This run uses the ASAP7 PDK with modified .lib files. The gates' delay, capacitance and power values were changed, so the results differ from those of the original ASAP7. The other PDK files (.lef, .gds, wire RC) are unchanged.

$ cat src/rtl/lif_tdm_scheduler.sv
// lif_tdm_scheduler: time-division multiplexes N_NEURONS virtual LIF neurons onto a single
// external combinational neuron datapath. Each timestep walks neuron 0..N_NEURONS-1, one per
// cycle, feeding the shared latched input spike vector plus that neuron's stored state to the
// datapath and writing the results back.
//
// Ports
//   clk, rst_n           clock, asynchronous active-low reset
//   cfg_valid/ready      config write handshake (accepted only when idle)
//   cfg_addr             {neuron index, field}; field 0 weights, 1 threshold, 2 shift, 3 clear
//   cfg_data             write data, LSB-aligned, truncated to the field width
//   in_valid/ready       timestep start handshake; in_spikes latched on acceptance
//   out_valid/ready      timestep result handshake; out_spikes bit i = neuron i spike
//   busy                 high whenever not idle
//   dp_*                 drive / return of the shared neuron datapath
module lif_tdm_scheduler #(
  parameter int unsigned N_STAGES  = 2,
  parameter int unsigned N_NEURONS = 4,
  localparam int unsigned INPUTS   = 2 ** N_STAGES,
  localparam int unsigned MEM_W    = N_STAGES + 2,
  localparam int unsigned IDX_W    = $clog2(N_NEURONS)
) (
  input  logic                    clk,
  input  logic                    rst_n,
  input  logic                    cfg_valid,
  output logic                    cfg_ready,
  input  logic [IDX_W+1:0]        cfg_addr,
  input  logic [7:0]              cfg_data,
  input  logic                    in_valid,
  output logic                    in_ready,
  input  logic [INPUTS-1:0]       in_spikes,
  output logic                    out_valid,
  input  logic                    out_ready,
  output logic [N_NEURONS-1:0]    out_spikes,
  output logic                    busy,
  output logic [INPUTS-1:0]       dp_inputs,
  output logic [INPUTS-1:0]       dp_weights,
  output logic [2:0]              dp_shift,
  output logic [MEM_W-1:0]        dp_threshold,
  output logic signed [MEM_W-1:0] dp_last_membrane,
  output logic                    dp_was_spike,
  input  logic signed [MEM_W-1:0] dp_new_membrane,
  input  logic                    dp_spike
);

  typedef enum logic [1:0] {StIdle, StRun, StDone} state_e;

  state_e state_q, state_d;

  // Per-neuron state
  logic [INPUTS-1:0]       weights_q   [N_NEURONS];
  logic [MEM_W-1:0]        threshold_q [N_NEURONS];
  logic [2:0]              shift_q     [N_NEURONS];
  logic signed [MEM_W-1:0] membrane_q  [N_NEURONS];
  logic                    was_spike_q [N_NEURONS];

  // Timestep control
  logic [INPUTS-1:0]    inputs_q;
  logic [IDX_W-1:0]     idx_q;
  logic [N_NEURONS-1:0] out_spikes_q;
  logic                 out_valid_q, out_valid_d;

  logic             cfg_fire;
  logic             start;
  logic             last_idx;
  logic [1:0]       cfg_field;
  logic [IDX_W-1:0] cfg_nid;
  logic [31:0]      cfg_ext;
  logic [IDX_W-1:0] dp_sel;
  logic             unused_cfg;

  assign cfg_field  = cfg_addr[1:0];
  assign cfg_nid    = cfg_addr[IDX_W+1:2];
  // Zero-extend so every field slice below is in range regardless of parameters.
  assign cfg_ext    = {24'd0, cfg_data};
  assign unused_cfg = ^cfg_ext;

  // Config wins over a simultaneous timestep start.
  assign cfg_fire = (state_q == StIdle) && cfg_valid;
  assign start    = (state_q == StIdle) && in_valid && !cfg_valid;
  assign last_idx = (idx_q == IDX_W'(N_NEURONS - 1));

  // ---------------------------------------------------------------------------------------------
  // FSM: state register
  // ---------------------------------------------------------------------------------------------
  always_ff @(posedge clk or negedge rst_n) begin
    if (!rst_n) begin
      state_q <= StIdle;
    end else begin
      state_q <= state_d;
    end
  end

  // ---------------------------------------------------------------------------------------------
  // FSM: next state
  // ---------------------------------------------------------------------------------------------
  always_comb begin
    state_d = state_q;
    unique case (state_q)
      StIdle:  if (start) state_d = StRun;
      StRun:   if (last_idx) state_d = StDone;
      StDone:  if (out_valid_q && out_ready) state_d = StIdle;
      default: state_d = StIdle;
    endcase
  end

  // out_valid rises on the first edge spent in DONE and drops on the handshake edge.
  assign out_valid_d = (state_q == StDone) && !(out_valid_q && out_ready);

  // ---------------------------------------------------------------------------------------------
  // FSM: outputs
  // ---------------------------------------------------------------------------------------------
  always_comb begin
    cfg_ready  = (state_q == StIdle);
    in_ready   = (state_q == StIdle) && !cfg_valid;
    busy       = (state_q != StIdle);
    out_valid  = out_valid_q;
    out_spikes = out_spikes_q;
    // Outside RUN the datapath sees neuron 0; its result is not written back.
    dp_sel           = (state_q == StRun) ? idx_q : '0;
    dp_inputs        = inputs_q;
    dp_weights       = weights_q[dp_sel];
    dp_shift         = shift_q[dp_sel];
    dp_threshold     = threshold_q[dp_sel];
    dp_last_membrane = membrane_q[dp_sel];
    dp_was_spike     = was_spike_q[dp_sel];
  end

  // ---------------------------------------------------------------------------------------------
  // Per-neuron registers: config writes when idle, datapath write-back in RUN
  // ---------------------------------------------------------------------------------------------
  always_ff @(posedge clk or negedge rst_n) begin
    if (!rst_n) begin
      for (int i = 0; i < int'(N_NEURONS); i++) begin
        weights_q[i]   <= '1;
        threshold_q[i] <= MEM_W'(5);
        shift_q[i]     <= '0;
        membrane_q[i]  <= '0;
        was_spike_q[i] <= 1'b0;
      end
    end else begin
      if (cfg_fire) begin
        unique case (cfg_field)
          2'd0: weights_q[cfg_nid]   <= cfg_ext[INPUTS-1:0];
          2'd1: threshold_q[cfg_nid] <= cfg_ext[MEM_W-1:0];
          2'd2: shift_q[cfg_nid]     <= cfg_ext[2:0];
          2'd3: begin
            membrane_q[cfg_nid]  <= '0;
            was_spike_q[cfg_nid] <= 1'b0;
          end
          default: ;
        endcase
      end
      if (state_q == StRun) begin
        // Stored verbatim; any overflow behaviour belongs to the datapath.
        membrane_q[idx_q]  <= dp_new_membrane;
        was_spike_q[idx_q] <= dp_spike;
      end
    end
  end

  // ---------------------------------------------------------------------------------------------
  // Timestep control registers
  // ---------------------------------------------------------------------------------------------
  always_ff @(posedge clk or negedge rst_n) begin
    if (!rst_n) begin
      inputs_q     <= '0;
      idx_q        <= '0;
      out_spikes_q <= '0;
      out_valid_q  <= 1'b0;
    end else begin
      out_valid_q <= out_valid_d;
      if (start) begin
        inputs_q     <= in_spikes;
        idx_q        <= '0;
        out_spikes_q <= '0;
      end else if (state_q == StRun) begin
        out_spikes_q[idx_q] <= dp_spike;
        idx_q               <= last_idx ? '0 : idx_q + 1'b1;
      end
    end
  end

endmodule
$ cat config.mk
export PLATFORM = asap7
export DESIGN_NAME = lif_tdm_scheduler
export DESIGN_NICKNAME = d
export VERILOG_FILES = /design/src/rtl/lif_tdm_scheduler.sv
export SDC_FILE = /design/constraint.sdc
export NUM_CORES = 1
export LEC_CHECK = 0
export BUFFER_PORTS_ARGS = -buffer_cell BUFx2_ASAP7_75t_R
export CORE_ASPECT_RATIO = 1.2
export CORE_MARGIN = 1
export CORE_UTILIZATION = 35
export CORNER = WC
export CTS_CLUSTER_SIZE = 25
export DETAILED_ROUTE_END_ITERATION = 6
export GPL_ROUTABILITY_DRIVEN = 0
export GPL_TIMING_DRIVEN = 0
export MAX_ROUTING_LAYER = M5
export PLACE_DENSITY_LB_ADDON = 0.3
export RECOVER_POWER = 50
export SLEW_MARGIN = 10
export SYNTH_ARGS = -nofsm -noshare
export SYNTH_HDL_FRONTEND = slang
export SYNTH_SLANG_ARGS = --single-unit
export WC_NLDM_LIB_FILES = /design/modified/asap7sc7p5t_AO_RVT_SS_nldm_211120.lib /design/modified/asap7sc7p5t_INVBUF_RVT_SS_nldm_220122.lib /design/modified/asap7sc7p5t_OA_RVT_SS_nldm_211120.lib /design/modified/asap7sc7p5t_SIMPLE_RVT_SS_nldm_211120.lib /design/modified/asap7sc7p5t_SEQ_RVT_SS_nldm_220123.lib
$ cat constraint.sdc
# times in ps, capacitances in fF
create_clock -name clk -period 453 [get_ports clk]
set_clock_uncertainty 20 [all_clocks]
set_input_delay 90.6 -clock clk [delete_from_list [all_inputs] [get_ports clk]]
set_output_delay 90.6 -clock clk [all_outputs]
set_load 2 [all_outputs]
$ cat asap7_excerpts/config.mk
# Excerpt of asap7/config.mk
# A value set with ?= is a default, which the design's own settings replace.
export DONT_USE_CELLS          = *x1p*_ASAP7* *xp*_ASAP7*
export DONT_USE_CELLS          += SDF* ICG*
export IO_PLACER_H             ?= M4
export IO_PLACER_V             ?= M5
export PLACE_DENSITY ?= 0.60
export MIN_ROUTING_LAYER       ?= M2
export MIN_CLK_ROUTING_LAYER   ?= M4
export MAX_ROUTING_LAYER       ?= M7
$ cat asap7_excerpts/tech.lef
# Excerpt of asap7/lef/asap7_tech_1x_201209.lef
LAYER M2
  TYPE ROUTING ;
  DIRECTION HORIZONTAL ;
  WIDTH 0.018 ;
  PITCH 0.045 0.036 ;
END M2
LAYER M3
  TYPE ROUTING ;
  DIRECTION VERTICAL ;
  PITCH 0.036 ;
  WIDTH 0.018 ;
END M3
LAYER M4
  TYPE ROUTING ;
  DIRECTION HORIZONTAL ;
  PITCH 0.048 ;
  WIDTH 0.024 ;
END M4
LAYER M5
  TYPE ROUTING ;
  DIRECTION VERTICAL ;
  PITCH 0.048 ;
  WIDTH 0.024 ;
END M5
LAYER M6
  TYPE ROUTING ;
  DIRECTION HORIZONTAL ;
  PITCH 0.064 ;
  WIDTH 0.032 ;
END M6
LAYER M7
  TYPE ROUTING ;
  DIRECTION VERTICAL ;
  PITCH 0.064 ;
  WIDTH 0.032 ;
  TYPE ROUTING ;
  DIRECTION VERTICAL ;
END M7
# Excerpt of asap7/lef/asap7sc7p5t_28_R_1x_220121a.lef
SITE asap7sc7p5t
  CLASS CORE ;
  SIZE 0.054 BY 0.270 ;
END asap7sc7p5t
$ cat asap7_excerpts/setRC.tcl
# Excerpt of asap7/setRC.tcl
# kohm/um and fF/um, for estimates until the routed wires are extracted.
set_layer_rc -layer M2 -resistance 4.62311E-02 -capacitance 1.84542E-01
set_layer_rc -layer M3 -resistance 3.63251E-02 -capacitance 1.53955E-01
set_layer_rc -layer M4 -resistance 2.03083E-02 -capacitance 1.89434E-01
set_layer_rc -layer M5 -resistance 1.93005E-02 -capacitance 1.71593E-01
set_layer_rc -layer M6 -resistance 1.18619E-02 -capacitance 1.76146E-01
set_layer_rc -layer M7 -resistance 1.25311E-02 -capacitance 1.47030E-01
set_wire_rc -signal -resistance 3.23151E-02 -capacitance 1.73323E-01
set_wire_rc -clock -resistance 5.13971E-02 -capacitance 1.44549E-01
$ cat asap7_excerpts/modified/cells.lib
/* Modified .lib (not the original ASAP7 values) */
/* An excerpt, not the whole library; the values are the modified ones that the flow read. Cells:
   for some kinds of gate, the type with the most total area after synthesis of run 1. It also
   covers part of the worst setup path after synthesis of run 1. Some of that path's arcs have their
   delay table, with only the index points near the path's slews and loads. Where several tables fit
   an arc's edges, the slowest sets its delay; tables that set no delay on this path are left out.
   Further tables are examples, with their first few index points only. Units and nominal
   conditions, the same in each file, are given once. Everything else is left out. */
/* /design/modified/asap7sc7p5t_AO_RVT_SS_nldm_211120.lib (modified) */
library (asap7sc7p5t_AO_RVT_SS_nldm_211120) {
  delay_model : table_lookup;
  capacitive_load_unit (1,ff);
  leakage_power_unit : "1pW";
  time_unit : "1ps";
  voltage_unit : "1V";
  input_threshold_pct_fall : 50;
  input_threshold_pct_rise : 50;
  nom_voltage : 0.63;
  output_threshold_pct_fall : 50;
  output_threshold_pct_rise : 50;
  slew_lower_threshold_pct_fall : 10;
  slew_lower_threshold_pct_rise : 10;
  slew_upper_threshold_pct_fall : 90;
  slew_upper_threshold_pct_rise : 90;
  lu_table_template (delay_template_7x7_x1) {
    variable_1 : input_net_transition;
    variable_2 : total_output_net_capacitance;
  }
  cell (AO21x1_ASAP7_75t_R) {
    area : 0.08748;
    leakage_power () {
      value : 1563.66;
    }
    pin (Y) {
      direction : output;
      function : "(A1 * A2) + (B)";
    }
    pin (A1) {
      direction : input;
      capacitance : 0.493926;
      rise_capacitance : 0.493926;
      fall_capacitance : 0.486778;
    }
    pin (A2) {
      direction : input;
      capacitance : 0.507122;
      rise_capacitance : 0.506893;
      fall_capacitance : 0.507122;
    }
    pin (B) {
      direction : input;
      capacitance : 0.507975;
      rise_capacitance : 0.504327;
      fall_capacitance : 0.507975;
    }
  }
  cell (AOI21x1_ASAP7_75t_R) {
    area : 0.11664;
    pin (Y) {
      direction : output;
      function : "(!A1 * !B) + (!A2 * !B)";
      timing () {
        related_pin : "B";
        timing_sense : negative_unate;
        timing_type : combinational;
        when : "(A1 * !A2)";
        cell_fall (delay_template_7x7_x1) {
          index_1 ("5, 10, 20");
          index_2 ("0.36, 0.72");
          values ( \
            "7.01472, 8.3175", \
            "8.68969, 10.0397", \
            "11.4828, 13.2258" \
          );
        }
      }
    }
    pin (A1) {
      direction : input;
      capacitance : 0.988272;
      rise_capacitance : 0.979978;
      fall_capacitance : 0.988272;
    }
    pin (A2) {
      direction : input;
      capacitance : 0.849938;
      rise_capacitance : 0.849938;
      fall_capacitance : 0.847779;
    }
    pin (B) {
      direction : input;
      capacitance : 1.0237;
      rise_capacitance : 1.0237;
      fall_capacitance : 1.02167;
    }
  }
}
/* /design/modified/asap7sc7p5t_INVBUF_RVT_SS_nldm_220122.lib (modified) */
library (asap7sc7p5t_INVBUF_RVT_SS_nldm_211120) {
  lu_table_template (delay_template_7x7_x1) {
    variable_1 : input_net_transition;
    variable_2 : total_output_net_capacitance;
  }
  cell (BUFx2_ASAP7_75t_R) {
    area : 0.0729;
    leakage_power () {
      value : 2508.25;
    }
    pin (Y) {
      direction : output;
      function : "A";
    }
    pin (A) {
      direction : input;
      capacitance : 0.410265;
      rise_capacitance : 0.410265;
      fall_capacitance : 0.410164;
    }
  }
  cell (BUFx6f_ASAP7_75t_R) {
    area : 0.1458;
    pin (Y) {
      direction : output;
      function : "A";
      timing () {
        related_pin : "A";
        timing_sense : positive_unate;
        timing_type : combinational;
        cell_fall (delay_template_7x7_x1) {
          index_1 ("20, 40, 80");
          index_2 ("5.76, 11.52");
          values ( \
            "25.4321, 29.8921", \
            "30.886, 35.3226", \
            "39.0926, 43.794" \
          );
        }
      }
    }
    pin (A) {
      direction : input;
      capacitance : 0.906584;
      rise_capacitance : 0.906584;
      fall_capacitance : 0.905596;
    }
  }
  cell (INVx1_ASAP7_75t_R) {
    area : 0.04374;
    leakage_power () {
      value : 940.52;
    }
    pin (Y) {
      direction : output;
      function : "!A";
    }
    pin (A) {
      direction : input;
      capacitance : 0.538252;
      rise_capacitance : 0.538252;
      fall_capacitance : 0.537644;
    }
  }
  cell (INVx3_ASAP7_75t_R) {
    area : 0.0729;
    pin (Y) {
      direction : output;
      function : "!A";
      timing () {
        related_pin : "A";
        timing_sense : negative_unate;
        timing_type : combinational;
        cell_rise (delay_template_7x7_x1) {
          index_1 ("10, 20");
          index_2 ("2.88, 5.76");
          values ( \
            "8.95706, 13.3594", \
            "11.5492, 15.8561" \
          );
        }
      }
    }
    pin (A) {
      direction : input;
      capacitance : 1.52722;
      rise_capacitance : 1.52722;
      fall_capacitance : 1.52501;
    }
  }
}
/* /design/modified/asap7sc7p5t_OA_RVT_SS_nldm_211120.lib (modified) */
library (asap7sc7p5t_OA_RVT_SS_nldm_211120) {
  lu_table_template (delay_template_7x7_x1) {
    variable_1 : input_net_transition;
    variable_2 : total_output_net_capacitance;
  }
  cell (OA21x2_ASAP7_75t_R) {
    area : 0.10206;
    leakage_power () {
      value : 3369.17;
    }
    pin (Y) {
      direction : output;
      function : "(A1 * B) + (A2 * B)";
      timing () {
        related_pin : "A1";
        timing_sense : positive_unate;
        timing_type : combinational;
        cell_rise (delay_template_7x7_x1) {
          index_1 ("5, 10");
          index_2 ("1.44, 2.88");
          values ( \
            "19.3263, 23.0397", \
            "20.3062, 24.0247" \
          );
        }
      }
    }
    pin (A1) {
      direction : input;
      capacitance : 0.513005;
      rise_capacitance : 0.508331;
      fall_capacitance : 0.513005;
    }
    pin (A2) {
      direction : input;
      capacitance : 0.542924;
      rise_capacitance : 0.542924;
      fall_capacitance : 0.542145;
    }
    pin (B) {
      direction : input;
      capacitance : 0.531608;
      rise_capacitance : 0.531608;
      fall_capacitance : 0.525547;
    }
  }
}
/* /design/modified/asap7sc7p5t_SIMPLE_RVT_SS_nldm_211120.lib (modified) */
library (asap7sc7p5t_SIMPLE_RVT_SS_nldm_211120) {
  lu_table_template (delay_template_7x7_x1) {
    variable_1 : input_net_transition;
    variable_2 : total_output_net_capacitance;
  }
  power_lut_template (power_template_7x7_x1) {
    variable_1 : input_transition_time;
    variable_2 : total_output_net_capacitance;
  }
  cell (AND3x1_ASAP7_75t_R) {
    area : 0.08748;
    leakage_power () {
      value : 1191.16;
    }
    pin (Y) {
      direction : output;
      function : "(A * B * C)";
      timing () {
        related_pin : "C";
        timing_sense : positive_unate;
        timing_type : combinational;
        cell_rise (delay_template_7x7_x1) {
          index_1 ("10, 20");
          index_2 ("0.72, 1.44, 2.88");
          values ( \
            "29.3655, 34.2603, 42.7652", \
            "31.0905, 35.9627, 44.4639" \
          );
        }
      }
    }
    pin (A) {
      direction : input;
      capacitance : 0.482828;
      rise_capacitance : 0.4814;
      fall_capacitance : 0.482828;
    }
    pin (B) {
      direction : input;
      capacitance : 0.449797;
      rise_capacitance : 0.449797;
      fall_capacitance : 0.441746;
    }
    pin (C) {
      direction : input;
      capacitance : 0.449102;
      rise_capacitance : 0.449102;
      fall_capacitance : 0.439495;
    }
  }
  cell (NAND2x1_ASAP7_75t_R) {
    area : 0.08748;
    leakage_power () {
      value : 775.124;
    }
    pin (Y) {
      direction : output;
      function : "(!A) + (!B)";
      timing () {
        related_pin : "A";
        timing_sense : negative_unate;
        timing_type : combinational;
        cell_rise (delay_template_7x7_x1) {
          index_1 ("5, 10");
          index_2 ("0.72, 1.44");
          values ( \
            "11.926, 15.7076", \
            "13.236, 17.05" \
          );
        }
      }
      internal_power () {
        related_pin : "B";
        rise_power (power_template_7x7_x1) {
          index_1 ("5, 10, 20");
          index_2 ("0.72, 1.44, 2.88");
          values ( \
            "0.188897, 0.194806, 0.199104", \
            "0.181139, 0.188538, 0.193662", \
            "0.175115, 0.179106, 0.186576" \
          );
        }
      }
    }
    pin (A) {
      direction : input;
      capacitance : 1.03589;
      rise_capacitance : 1.03589;
      fall_capacitance : 0.99951;
    }
    pin (B) {
      direction : input;
      capacitance : 1.03538;
      rise_capacitance : 1.03527;
      fall_capacitance : 1.03538;
    }
  }
  cell (NOR2x1_ASAP7_75t_R) {
    area : 0.08748;
    leakage_power () {
      value : 1325.48;
    }
    pin (Y) {
      direction : output;
      function : "(!A * !B)";
      timing () {
        related_pin : "A";
        timing_sense : negative_unate;
        timing_type : combinational;
        cell_rise (delay_template_7x7_x1) {
          index_1 ("5, 10, 20");
          index_2 ("0.72, 1.44, 2.88");
          values ( \
            "14.2236, 18.9667, 28.3494", \
            "15.8883, 20.6666, 30.0879", \
            "18.7702, 23.5842, 33.0628" \
          );
        }
      }
      internal_power () {
        related_pin : "B";
        rise_power (power_template_7x7_x1) {
          index_1 ("5, 10");
          index_2 ("0.72, 1.44");
          values ( \
            "0.243526, 0.24707", \
            "0.236996, 0.241248" \
          );
        }
      }
    }
    pin (A) {
      direction : input;
      capacitance : 0.874391;
      rise_capacitance : 0.849176;
      fall_capacitance : 0.874391;
    }
    pin (B) {
      direction : input;
      capacitance : 0.888758;
      rise_capacitance : 0.888758;
      fall_capacitance : 0.887156;
    }
  }
  cell (OR4x1_ASAP7_75t_R) {
    area : 0.10206;
    leakage_power () {
      value : 1487.45;
    }
    pin (Y) {
      direction : output;
      function : "(A) + (B) + (C) + (D)";
      timing () {
        related_pin : "A";
        timing_sense : positive_unate;
        timing_type : combinational;
        cell_rise (delay_template_7x7_x1) {
          index_1 ("5, 10, 20");
          index_2 ("0.72, 1.44, 2.88");
          values ( \
            "11.5999, 14.5363, 20.1618", \
            "12.7276, 15.6645, 21.3206", \
            "14.8552, 17.7982, 23.389" \
          );
        }
      }
    }
    pin (A) {
      direction : input;
      capacitance : 0.642626;
      rise_capacitance : 0.642626;
      fall_capacitance : 0.639357;
    }
    pin (B) {
      direction : input;
      capacitance : 0.591461;
      rise_capacitance : 0.584038;
      fall_capacitance : 0.591461;
    }
    pin (C) {
      direction : input;
      capacitance : 0.586789;
      rise_capacitance : 0.577619;
      fall_capacitance : 0.586789;
    }
    pin (D) {
      direction : input;
      capacitance : 0.608937;
      rise_capacitance : 0.597738;
      fall_capacitance : 0.608937;
    }
  }
  cell (TIEHIx1_ASAP7_75t_R) {
    area : 0.04374;
    leakage_power () {
      value : 1.23009;
    }
    pin (H) {
      direction : output;
      function : "1";
    }
  }
}
/* /design/modified/asap7sc7p5t_SEQ_RVT_SS_nldm_220123.lib (modified) */
library (asap7sc7p5t_SEQ_RVT_SS_nldm_220123) {
  lu_table_template (delay_template_7x7) {
    variable_1 : input_net_transition;
    variable_2 : total_output_net_capacitance;
  }
  power_lut_template (passive_power_template_7x1) {
    variable_1 : input_transition_time;
  }
  cell (DFFASRHQNx1_ASAP7_75t_R) {
    area : 0.37908;
    leakage_power () {
      value : 4765.22;
    }
    pin (QN) {
      direction : output;
      function : "IQN";
      timing () {
        related_pin : "CLK";
        timing_sense : non_unate;
        timing_type : rising_edge;
        cell_fall (delay_template_7x7) {
          index_1 ("5, 10, 20");
          index_2 ("0.72, 1.44");
          values ( \
            "75.5246, 84.3165", \
            "77.2468, 86.0585", \
            "80.7263, 89.5159" \
          );
        }
      }
    }
    pin (CLK) {
      direction : input;
      capacitance : 0.520778;
      rise_capacitance : 0.520778;
      fall_capacitance : 0.520075;
      internal_power () {
        when : "(!D * !RESETN * !SETN * !QN)";
        rise_power (passive_power_template_7x1) {
          index_1 ("5, 10, 20");
          values ( \
            "0.258967, 0.257049, 0.254011" \
          );
        }
      }
    }
    pin (D) {
      direction : input;
      capacitance : 0.633373;
      rise_capacitance : 0.633373;
      fall_capacitance : 0.626032;
    }
    pin (RESETN) {
      direction : input;
      capacitance : 0.84483;
      rise_capacitance : 0.84483;
      fall_capacitance : 0.841279;
    }
    pin (SETN) {
      direction : input;
      capacitance : 1.23169;
      rise_capacitance : 1.23169;
      fall_capacitance : 1.23108;
    }
    ff (IQN,IQNN) {
      clear : "!SETN";
      clocked_on : "CLK";
      next_state : "!D";
      preset : "!RESETN";
    }
  }
}
The following results are with the modified .lib, not the original.
# Use of the excerpt's cells after synthesis of run 1

Instances and area:

| cell                          | number | area of all instances (um^2) |
|---|---|---|
| DFFASRHQNx1                   | 77     | 29.189 |
| NAND2x1                       | 70     | 6.124 |
| NOR2x1                        | 41     | 3.587 |
| OA21x2                        | 31     | 3.164 |
| BUFx2                         | 42     | 3.062 |
| AO21x1                        | 29     | 2.537 |
| AOI21x1                       | 17     | 1.983 |
| INVx1                         | 29     | 1.268 |
| AND3x1                        | 12     | 1.050 |
| BUFx6f                        | 7      | 1.021 |
| OR4x1                         | 6      | 0.612 |
| INVx3                         | 1      | 0.073 |
| TIEHIx1                       | 1      | 0.044 |
| types not in the excerpt (13) | 79     | 8.354 |
| total                         | 442    | 62.067 |

# Cell delays on the worst setup path before layout of run 1

No wires, ideal clock.

Path type: reg2out
Launch clock arrival: 0.0 ps

Arcs:

| cell        | arc     | transitions | input transition (ps) | fanout | load capacitance (fF) | cell delay (ps) |
|---|---|---|---|---|---|---|
| DFFASRHQNx1 | CLK->QN | rise->fall  | 0.0                   | 1      | 0.91                  | 76.1 |
| BUFx6f      | A->Y    | fall->fall  | 35.3                  | 8      | 6.19                  | 29.9 |
| INVx3       | A->Y    | fall->rise  | 14.4                  | 7      | 3.24                  | 10.6 |
| AND3x1      | C->Y    | rise->rise  | 13.7                  | 1      | 0.91                  | 31.3 |
| BUFx6f      | A->Y    | rise->rise  | 19.1                  | 9      | 7.87                  | 25.3 |
| BUFx6f      | A->Y    | rise->rise  | 19.6                  | 10     | 7.60                  | 25.2 |
| AOI21x1     | B->Y    | rise->fall  | 19.1                  | 1      | 0.35                  | 11.2 |
| AO32x1      | B2->Y   | fall->fall  | 19.1                  | 1      | 0.41                  | 41.5 |
| BUFx2       | A->Y    | fall->fall  | 14.6                  | 1      | 2.00                  | 25.9 |

Arrival: 276.9 ps
Data required time: 342.4 ps
Path slack: 65.5 ps

The following results are with the modified .lib, not the original.
==> metrics.csv, run 1 <==
metric;value;unit
diode count;0;
R2R depth;7;
Avg Cell Area, Syn;0.140;µm²
# rows;53;
design area;77.4;µm²
Cells after Synth;442;
Worst R2R End;membrane_q[8];
final period utilization;108;%
Post-DP Area;72.4;µm²
max frequency;2050;MHz
Area Growth Syn to Fin;24.7;%
Hold Vio Cnt, Final;0;
Synth cell types;26;
via count;4454;
violated checks;setup timing;
input/output buffers;44;
max-slew violations;0;
Tot GR Track Use;9.64;%
CTS root buf;BUFx4;
CP Buf/Inv Count;5;
Crit path depth;8;
CP Capture Type;output pin;
CP arrival;377;ps
worst hold stages;2;
worst hold path class;input pin to register;
critical path's slowest cell;DFFASRHQNx1;
# IOs;54;
Initial DRT Pass Iterations;3;
routed vias/inst;6.35;
startpoint class of the critical path;register;
gr ovfl total;0;
CP max stage delay;97;ps
vias in the first global route;4232;
Crit Path Class;register to output pin;
total of max-cap violations;0;
worst-path fanout max;7;
Detail Route Antenna Nets;0;
Final Setup Violations;16;
Final Worst Setup Slack;-34.3;ps
Relative slew margins;22.1;%
CTS tree;done;
Hold EP;dp_inputs[0];
R2R setup slack;113;ps
hold wc startpoint;in_spikes[0];
Chip Height;16.6;µm
WL final;1.38;mm
first-pass GRT wire length;2.19;mm
CP required;342;ps
peak supply drop;3.70;mV
share of layout cells above drive strength 1;33.4;%
status;complete, but fails checks;
cell breakdown of the critical path;BUFx3, AND3x1, BUFx6f, BUFx12f, BUFx6f, OA211x2, AO21x1, BUFx3;
HPWL Detailed;969;µm
sequential area share after synthesis;47.0;%
Initial DRC Count;116;
Longest Clk Path Bufs;2;
power per cell area;15600;mW/mm²
Initial Util;35.9;%
Sinks on Clock Net;77;
RSZ-0062 raised after global routing;true;
Worst Max-Slew Pin Slew;249;ps
chip width;14.2;µm
final core utilization;44.7;%
htree depth;3;
Tmin final;487;ps
Crit path max-delay family;buffers and inverters;
WL/cell;1.96;µm
core region area;173;µm²
Yosys reg bits;77;
layout net count;616;
Leakage;934;nW
Clock transition at path regs;35;ps
Reg-to-Reg Start;idx_q[1];
number of remaining DRC errors;0;
area of the mapped netlist;62.1;µm²
largest net degree at the start of global routing;33;
Synth warnings;1;
Clock Latency Late Sink;72;ps
area of the die;235;µm²
CTS buffer count;9;
[logic make-up (layout without fill, tap and decap cells)]
| family | count (synthesis) | in the layout | share of synthesized area, % |
|---|---|---|---|
| other | 1 | 77 | 0.0705 |
| AO/OA/AOI/OAI | 121 | 121 | 20.6 |
| buffers and inverters | 87 | 164 | 9.91 |
| AND/OR/NAND/NOR | 156 | 156 | 22.4 |
| flip-flops | 77 | 77 | 47.0 |
[Yosys cell counts]
library cell	number	area share [%]
DFFASRHQNx1	77	47
NAND2x1	70	9.9
BUFx2	42	4.9
NOR2x1	41	5.8
OA21x2	31	5.1
AO21x1	29	4.1
INVx1	29	2.0
AO32x1	20	3.8
AOI21x1	17	3.2
AND3x1	12	1.7
AND2x2	9	1.3
OA211x2	9	1.7
AO21x2	7	1.2
BUFx3	7	0.99
BUFx6f	7	1.6
OR3x1	6	0.85
OR4x1	6	0.99
AND4x1	5	0.82
OR2x2	5	0.70
AO22x1	4	0.85
OAI21x1	4	0.75
AND4x2	1	0.19
BUFx4f	1	0.19
INVx3	1	0.12
NAND3x1	1	0.26
TIEHIx1	1	0.070
[how the worst max path moves through the flow]
stage | end | slack, ps | from
6_report | dp_last_membrane[0] | -34 | state_q[1]
5_1_grt | dp_last_membrane[0] | -47 | state_q[1]
4_1_cts | dp_last_membrane[0] | -34 | state_q[1]
3_5_place_dp | dp_threshold[0] | 9 | state_q[1]
3_3_place_gp | dp_threshold[0] | 6 | state_q[1]
2_1_floorplan | dp_weights[2] | 65 | state_q[0]
[where the power goes]
part | switching [W] | total, W | internal [W] | leakage [nW]
Combinational | 0.000229 | 0.000691 | 0.000461 | 671
Sequential | 0.0000593 | 0.000388 | 0.000329 | 231
Clock | 0.0000649 | 0.000128 | 0.0000634 | 32.1
Total | 0.000353 | 0.00121 | 0.000853 | 934
[layout by cell type, fill, tap and decap left out, types with 2 or more instances in the layout]
| cell type | n |
|---|---|
| DFFASRHQNx1 | 77 |
| TIEHIx1 | 77 |
| NAND2x1 | 70 |
| BUFx2 | 61 |
| NOR2x1 | 41 |
| OA21x2 | 31 |
| INVx1 | 29 |
| AO21x1 | 29 |
| BUFx3 | 27 |
| BUFx6f | 23 |
| AO32x1 | 20 |
| AOI21x1 | 17 |
| AND3x1 | 11 |
| AND2x2 | 9 |
| OA211x2 | 9 |
| BUFx4 | 9 |
| AO21x2 | 7 |
| OR4x1 | 6 |
| BUFx12f | 6 |
| AND4x1 | 5 |
| OR2x2 | 5 |
| OR3x1 | 5 |
| AO22x1 | 4 |
| OAI21x1 | 4 |
| INVx4 | 3 |
| INVx2 | 2 |
| INVx5 | 2 |
[what timing repair did]
item,CTS,global route
setup buffers,15,9
hold buffers,1,0
pin swaps,13,5
endpoints found under the hold margin,3,0
cloned,1,0
gates resized for setup,48,6
setup endpoints to repair,16,16
[metal layers]
layer	vias up	track usage [%]	wire length, µm
M3	227	15.1	706
M1	1677	-	-
M5	0	1.98	33
M6	0	-	0
M4	35	2.01	103
M2	2515	17.0	533
M7	-	-	0
[cell type report]
class | count | area, µm²
buffer | 46 | 4.52
clock buffer | 9 | 0.919
clock inverter | 7 | 0.802
fill | 903 | 95.7
inverter | 30 | 1.37
multi-input combinational | 277 | 26.8
sequential | 77 | 29.2
tap | 106 | 3.09
tie | 77 | 3.37
timing repair buffer | 72 | 7.33
[flip-flops by register name (all words and copies together) (netlist names)]
signal and flops:
membrane_q 16, threshold_q 16, weights_q 16, shift_q 12, dp_inputs 4, out_spikes 4, was_spike_q 4, idx_q 2
state_q 2, out_valid 1
[metrics by stage]
stage | power, W | hold WS (ps) | TNS (ps) | worst slack, ps | cells
floorplan | 0.000832 | 30.3 | 0 | 65.5 | 518
global placement | 0.000955 | 62.9 | 0 | 6.38 | 668
detailed placement | 0.000962 | 64.1 | 0 | 9.45 | 670
CTS | 0.00119 | 15.6 | -378 | -33.9 | 693
global route | 0.00124 | 14.5 | -620 | -46.6 | 701
finish | 0.00121 | 19.0 | -428 | -34.3 | 701
Note: power is estimated with default switching activity, not from simulation.
==> run 2: changes to the inputs <==
--- a/config.mk
+++ b/config.mk
@@ -15,7 +15,7 @@
 export GPL_ROUTABILITY_DRIVEN = 0
 export GPL_TIMING_DRIVEN = 0
 export MAX_ROUTING_LAYER = M5
-export PLACE_DENSITY_LB_ADDON = 0.3
+export PLACE_DENSITY = 0.51
 export RECOVER_POWER = 50
 export SLEW_MARGIN = 10
 export SYNTH_ARGS = -nofsm -noshare
The following results are with the modified .lib, not the original.
==> run 2 against run 1 <==
Net effect: the run still ends with setup timing unresolved; critical path depth stayed put; power increased by 0.74%; sequential share of layout area is 0.078 points lower; clock power shrank 9%; register-to-register slack worse by 20 ps; via count grew 1.8%; global-route usage is 0.35 points higher; largest power group unchanged.
==> metrics.csv, run 2 (synthesis results as in run 1) <==
metric;value;unit;change
HPWL Detailed;990;µm;+2.1%
status;complete, but fails checks;;
Relative slew margins;30.0;%;+7.8 points
# IOs;54;;unchanged
worst hold path class;input pin to async pin;;
dpl cells;670;;unchanged
Tmin final;487;ps;-0.842 ps
number of remaining DRC errors;0;;unchanged
Final Setup Violations;16;;unchanged
core region area;173;µm²;unchanged
CP arrival;376;ps;about the same
via count;4532;;+1.8%
max-slew violations;0;;unchanged
htree depth;3;;unchanged
most frequent cells in the layout;77 x DFFASRHQNx1, 77 x TIEHIx1, 69 x NAND2x1;;
share of layout cells above drive strength 1;34.1;%;+0.66 points
Largest regs;membrane_q: 16 flops, threshold_q: 16 flops, weights_q: 16 flops;;
Longest Clk Path Bufs;2;;unchanged
worst hold margin;14.6;ps;-4.43 ps
peak supply drop;2.95;mV;-20%
Worst R2R End;threshold_q[2];;
CP Capture Type;output pin;;
CTS tree;done;;
R2R setup slack;93;ps;-20 ps
startpoint class of the critical path;register;;
area of the die;235;µm²;unchanged
Clock transition at path regs;30;ps;-5 ps
WL/cell;2.03;µm;+3.2%
filler instances;942;;+4.3%
largest net degree at the start of global routing;29;;-12%
total of max-cap violations;0;;unchanged
diode count;0;;unchanged
Initial DRC Count;91;;-22%
max frequency;2060;MHz;+0.17%
chip width;14.2;µm;unchanged
input/output buffers;44;;unchanged
CTS root buf;BUFx4;;
Chip Height;16.6;µm;unchanged
R2R depth;8;;+1
Initial Util;35.9;%;unchanged
CP required;342;ps;about the same
Tot GR Track Use;9.99;%;+0.35 points
Area Growth Syn to Fin;25.0;%;
Hold Vio Cnt, Final;0;;unchanged
# rows;53;;unchanged
Crit Path Class;register to output pin;;
final period utilization;107;%;-0.19 points
Initial DRT Pass Iterations;4;;+1
CTS buffer count;9;;unchanged
violated checks;setup timing;;
routed vias/inst;6.41;;+0.89%
layout net count;622;;+0.97%
WL final;1.43;mm;+4.1%
Final Worst Setup Slack;-33.5;ps;+0.842 ps
first-pass GRT wire length;2.22;mm;+1.6%
Clock Latency Late Sink;71;ps;about the same
Sinks on Clock Net;77;;unchanged
Post-DP Area;72.4;µm²;unchanged
gr ovfl total;0;;unchanged
design area;77.6;µm²;+0.21%
Worst Max-Slew Pin Slew;224;ps;-25.1 ps
vias in the first global route;4125;;-2.5%
Detail Route Antenna Nets;0;;unchanged
pre-CTS worst setup slack;10.1;ps;+0.665 ps
power per cell area;15700;mW/mm²;+0.54%
Final Total Pwr;0.00122;W;+0.74%
Leakage;944;nW;+1.2%
Reg-to-Reg Start;state_q[0];;
fin cells;707;;+0.86%
RSZ-0062 raised after global routing;true;;
worst-path fanout max;6;;-1
## run 2: worst max-delay path by stage
stage,startpoint,to,slack [ps],depth (start not counted)
floorplan,state_q[0],dp_weights[2],65,8
global placement,rst_n,threshold_q[6],5,1
detailed placement,state_q[1],dp_threshold[1],10,8
CTS,state_q[1],dp_last_membrane[2],-33,8
global route,state_q[1],dp_last_membrane[2],-45,8
finish,state_q[1],dp_last_membrane[2],-34,8
## run 2: area by class of cell
| class | count | area, µm² | area share [%] |
|---|---|---|---|
| Multi-Input combinational cell | 277 | 26.8 | 34.5 |
| Timing Repair Buffer | 77 | 7.98 | 10.3 |
| Sequential cell | 77 | 29.2 | 37.6 |
| Tap cell | 106 | 3.09 | 3.98 |
| Tie cell | 77 | 3.37 | 4.34 |
| Inverter | 30 | 1.40 | 1.80 |
| Clock inverter | 7 | 0.365 | 0.470 |
| Buffer | 47 | 4.49 | 5.79 |
| Clock buffer | 9 | 0.919 | 1.18 |
## run 2: power by group
| part | internal [W] | switching (W) | total (W) |
|---|---|---|---|
| sequential | 0.000329 | 0.0000597 | 0.000389 |
| combinational | 0.000480 | 0.000230 | 0.000711 |
| clock | 0.0000579 | 0.0000588 | 0.000117 |
| total | 0.000866 | 0.000349 | 0.00122 |
## run 2: per-layer routing
layer | share of wire [%] | wire [µm] | vias up | track usage [%]
M7 | 0 | 0 | - | -
M6 | 0 | 0 | 0 | -
M5 | 2.7 | 39 | 0 | 2.52
M4 | 6.8 | 98 | 34 | 1.82
M3 | 49 | 707 | 206 | 15.2
M2 | 41 | 586 | 2603 | 18.0
M1 | - | - | 1689 | -
## run 2: timing repair
action | in CTS | in global routing
pin swaps | 13 | 5
hold buffers | 0 | 0
gates cloned | 1 | 0
setup buffers | 20 | 10
resized for setup | 48 | 8
setup endpoints to repair | 16 | 16
## run 2: worst max-delay path, cell delays in order (launching register included)
cell and delay (ps):
DFFASRHQNx1 99, BUFx3 31, AND3x1 21, BUFx6f 24, BUFx12f 22, BUFx12f 19
OA211x2 33, AO21x1 31, BUFx3 23
## run 2: metrics by stage
stage / setup TNS (ps) / util, %
after floorplan: 0 / -
after global placement: 0 / 41.4
after detailed placement: 0 / 41.8
after CTS: -443 / 44.4
after global routing: -610 / 44.8
final: -405 / 44.8
==> run 3: changes to the inputs <==
--- a/config.mk
+++ b/config.mk
@@ -5,7 +5,7 @@
 export SDC_FILE = /design/constraint.sdc
 export NUM_CORES = 1
 export LEC_CHECK = 0
-export BUFFER_PORTS_ARGS = -buffer_cell BUFx2_ASAP7_75t_R
+export BUFFER_PORTS_ARGS = -buffer_cell BUFx4_ASAP7_75t_R
 export CORE_ASPECT_RATIO = 1.2
 export CORE_MARGIN = 1
 export CORE_UTILIZATION = 35
The following results are with the modified .lib, not the original.
==> run 3 against run 2 <==
Net effect: the flow still finishes with violations (setup timing); sequential share of layout area decreased by 0.32 points; via count down 2.1%; final area rose by 0.86%; count of clock-buffer cells in the layout is the same; cell count decreased by 0.42%; critical path depth unchanged; largest cell class unchanged; hold slack better by 6.6 ps; die area unchanged; global-route usage rose by 0.38 points.
==> metrics.csv, run 3 (synthesis results as in run 1) <==
metric;value;unit;change
CP arrival;372;ps;-4 ps
Initial Util;35.9;%;unchanged
worst hold path class;input pin to async pin;;
worst-path fanout max;7;;+1
Leakage;973;nW;+3.0%
peak supply drop;2.97;mV;+0.55%
largest net degree at the start of global routing;30;;+3.4%
Post-CTS Hold Buffers;0;;unchanged
startpoint class of the critical path;register;;
Final Worst Setup Slack;-29.5;ps;+4.03 ps
CP Capture Type;output pin;;
chip width;14.2;µm;unchanged
max frequency;2070;MHz;+0.84%
number of remaining DRC errors;0;;unchanged
layout net count;619;;-0.48%
first-pass GRT wire length;2.31;mm;+3.9%
routed vias/inst;6.30;;-1.7%
Initial DRC Count;133;;+46%
htree depth;3;;unchanged
# IOs;54;;unchanged
input/output buffers;44;;unchanged
CTS root buf;BUFx4;;
Register Area;29.2;µm²;unchanged
violated checks;setup timing;;
total of max-cap violations;0;;unchanged
power per cell area;15800;mW/mm²;+0.70%
Relative slew margins;30.3;%;+0.31 points
status;complete, but fails checks;;
Initial DRT Pass Iterations;4;;unchanged
diode count;0;;unchanged
Tmin final;482;ps;-4.03 ps
Area Growth Syn to Fin;26.1;%;
Clock transition at path regs;30;ps;about the same
Largest regs;membrane_q: 16 flops, threshold_q: 16 flops, weights_q: 16 flops;;
Final Setup Violations;16;;unchanged
most frequent cells in the layout;77 x DFFASRHQNx1, 77 x TIEHIx1, 70 x NAND2x1;;
HPWL Detailed;1.02;mm;+2.5%
core region area;173;µm²;unchanged
share of layout cells above drive strength 1;33.4;%;-0.67 points
area of the multi-input gates;26.8;µm²;+0.16%
gr ovfl total;0;;unchanged
Sinks on Clock Net;77;;unchanged
vias in the first global route;4249;;+3.0%
Longest Clk Path Bufs;2;;unchanged
CP required;342;ps;about the same
CTS buffer count;9;;unchanged
Tot GR Track Use;10.4;%;+0.38 points
Crit Path Class;register to output pin;;
# rows;53;;unchanged
Hold Vio Cnt, Final;0;;unchanged
Clock Latency Late Sink;73;ps;+2 ps
pre-CTS worst setup slack;4.04;ps;-6.08 ps
Worst Max-Slew Pin Slew;223;ps;-0.990 ps
final period utilization;107;%;-0.89 points
via count;4436;;-2.1%
area of the die;235;µm²;unchanged
WL/cell;2.07;µm;+2.3%
max-slew violations;0;;unchanged
Detail Route Antenna Nets;0;;unchanged
Chip Height;16.6;µm;unchanged
Final Total Pwr;0.00124;W;+1.6%
RSZ-0062 raised after global routing;true;;
filler instances;907;;-3.7%
CTS tree;done;;
WL final;1.46;mm;+1.9%
run 3: per-stage QoR:
stage	cell area [µm²]	TNS, ps	hold WS, ps	std cells	utilization (%)
final	78.2	-320	21.3	704	45.2
after global routing	78.2	-527	21.0	704	45.2
after global placement	73.0	0	62.7	668	42.2
after detailed placement	73.6	0	62.9	670	42.5
after CTS	78.7	-321	5.05	705	45.5
after floorplan	65.4	0	30.3	518	-
run 3: path summary, 6_finish.rpt:
check	slack (ps)	from	to	cells after the start
setup / recovery	-29	state_q[1]	dp_last_membrane[3]	8
hold / removal	21	rst_n	dp_inputs[2]	1
setup reg to reg	85	state_q[0]	threshold_q[1]	8
hold reg to reg	62	dp_inputs[2]	dp_inputs[2]	2
max in group asynchronous	160	rst_n	weights_q[11]	2
min in group clk	25	cfg_data[3]	weights_q[7]	2
run 3: layout make-up:
class                           instances  share of cell area [%]
Clock buffer                            9                    1.17
Buffer                                 43                    5.35
Tap cell                              106                    3.95
Clock inverter                          7                   0.466
Sequential cell                        77                    37.3
Multi-Input combinational cell        277                    34.3
Tie cell                               77                    4.30
Inverter                               30                    1.79
Timing Repair Buffer                   78                    11.4
run 3: layer usage:
layer	track usage (%)	vias to the layer above	wire, µm
M2	18.8	2507	584
M1	-	1683	-
M6	-	0	0
M7	-	-	0
M5	2.22	0	38
M4	2.18	39	108
M3	15.8	207	727
run 3: power by group:
part	switching (W)	internal (W)
Sequential	0.0000590	0.000329
Clock	0.0000579	0.0000580
Combinational	0.000233	0.000498
run 3: timing repair:
action                                  4_1_cts  5_1_grt
pin swaps                                    15        9
endpoints found under the setup margin       16       16
resized for setup                            65        8
cloned                                        2        0
setup buffers                                29        3
run 3: critical path, stage by stage, from the launching register on:
cell         delay [ps]
DFFASRHQNx1          93
BUFx3                30
AND3x1               21
BUFx6f               24
BUFx12f              23
BUFx6f               20
OA211x2              32
AO21x1               34
BUFx6f               22
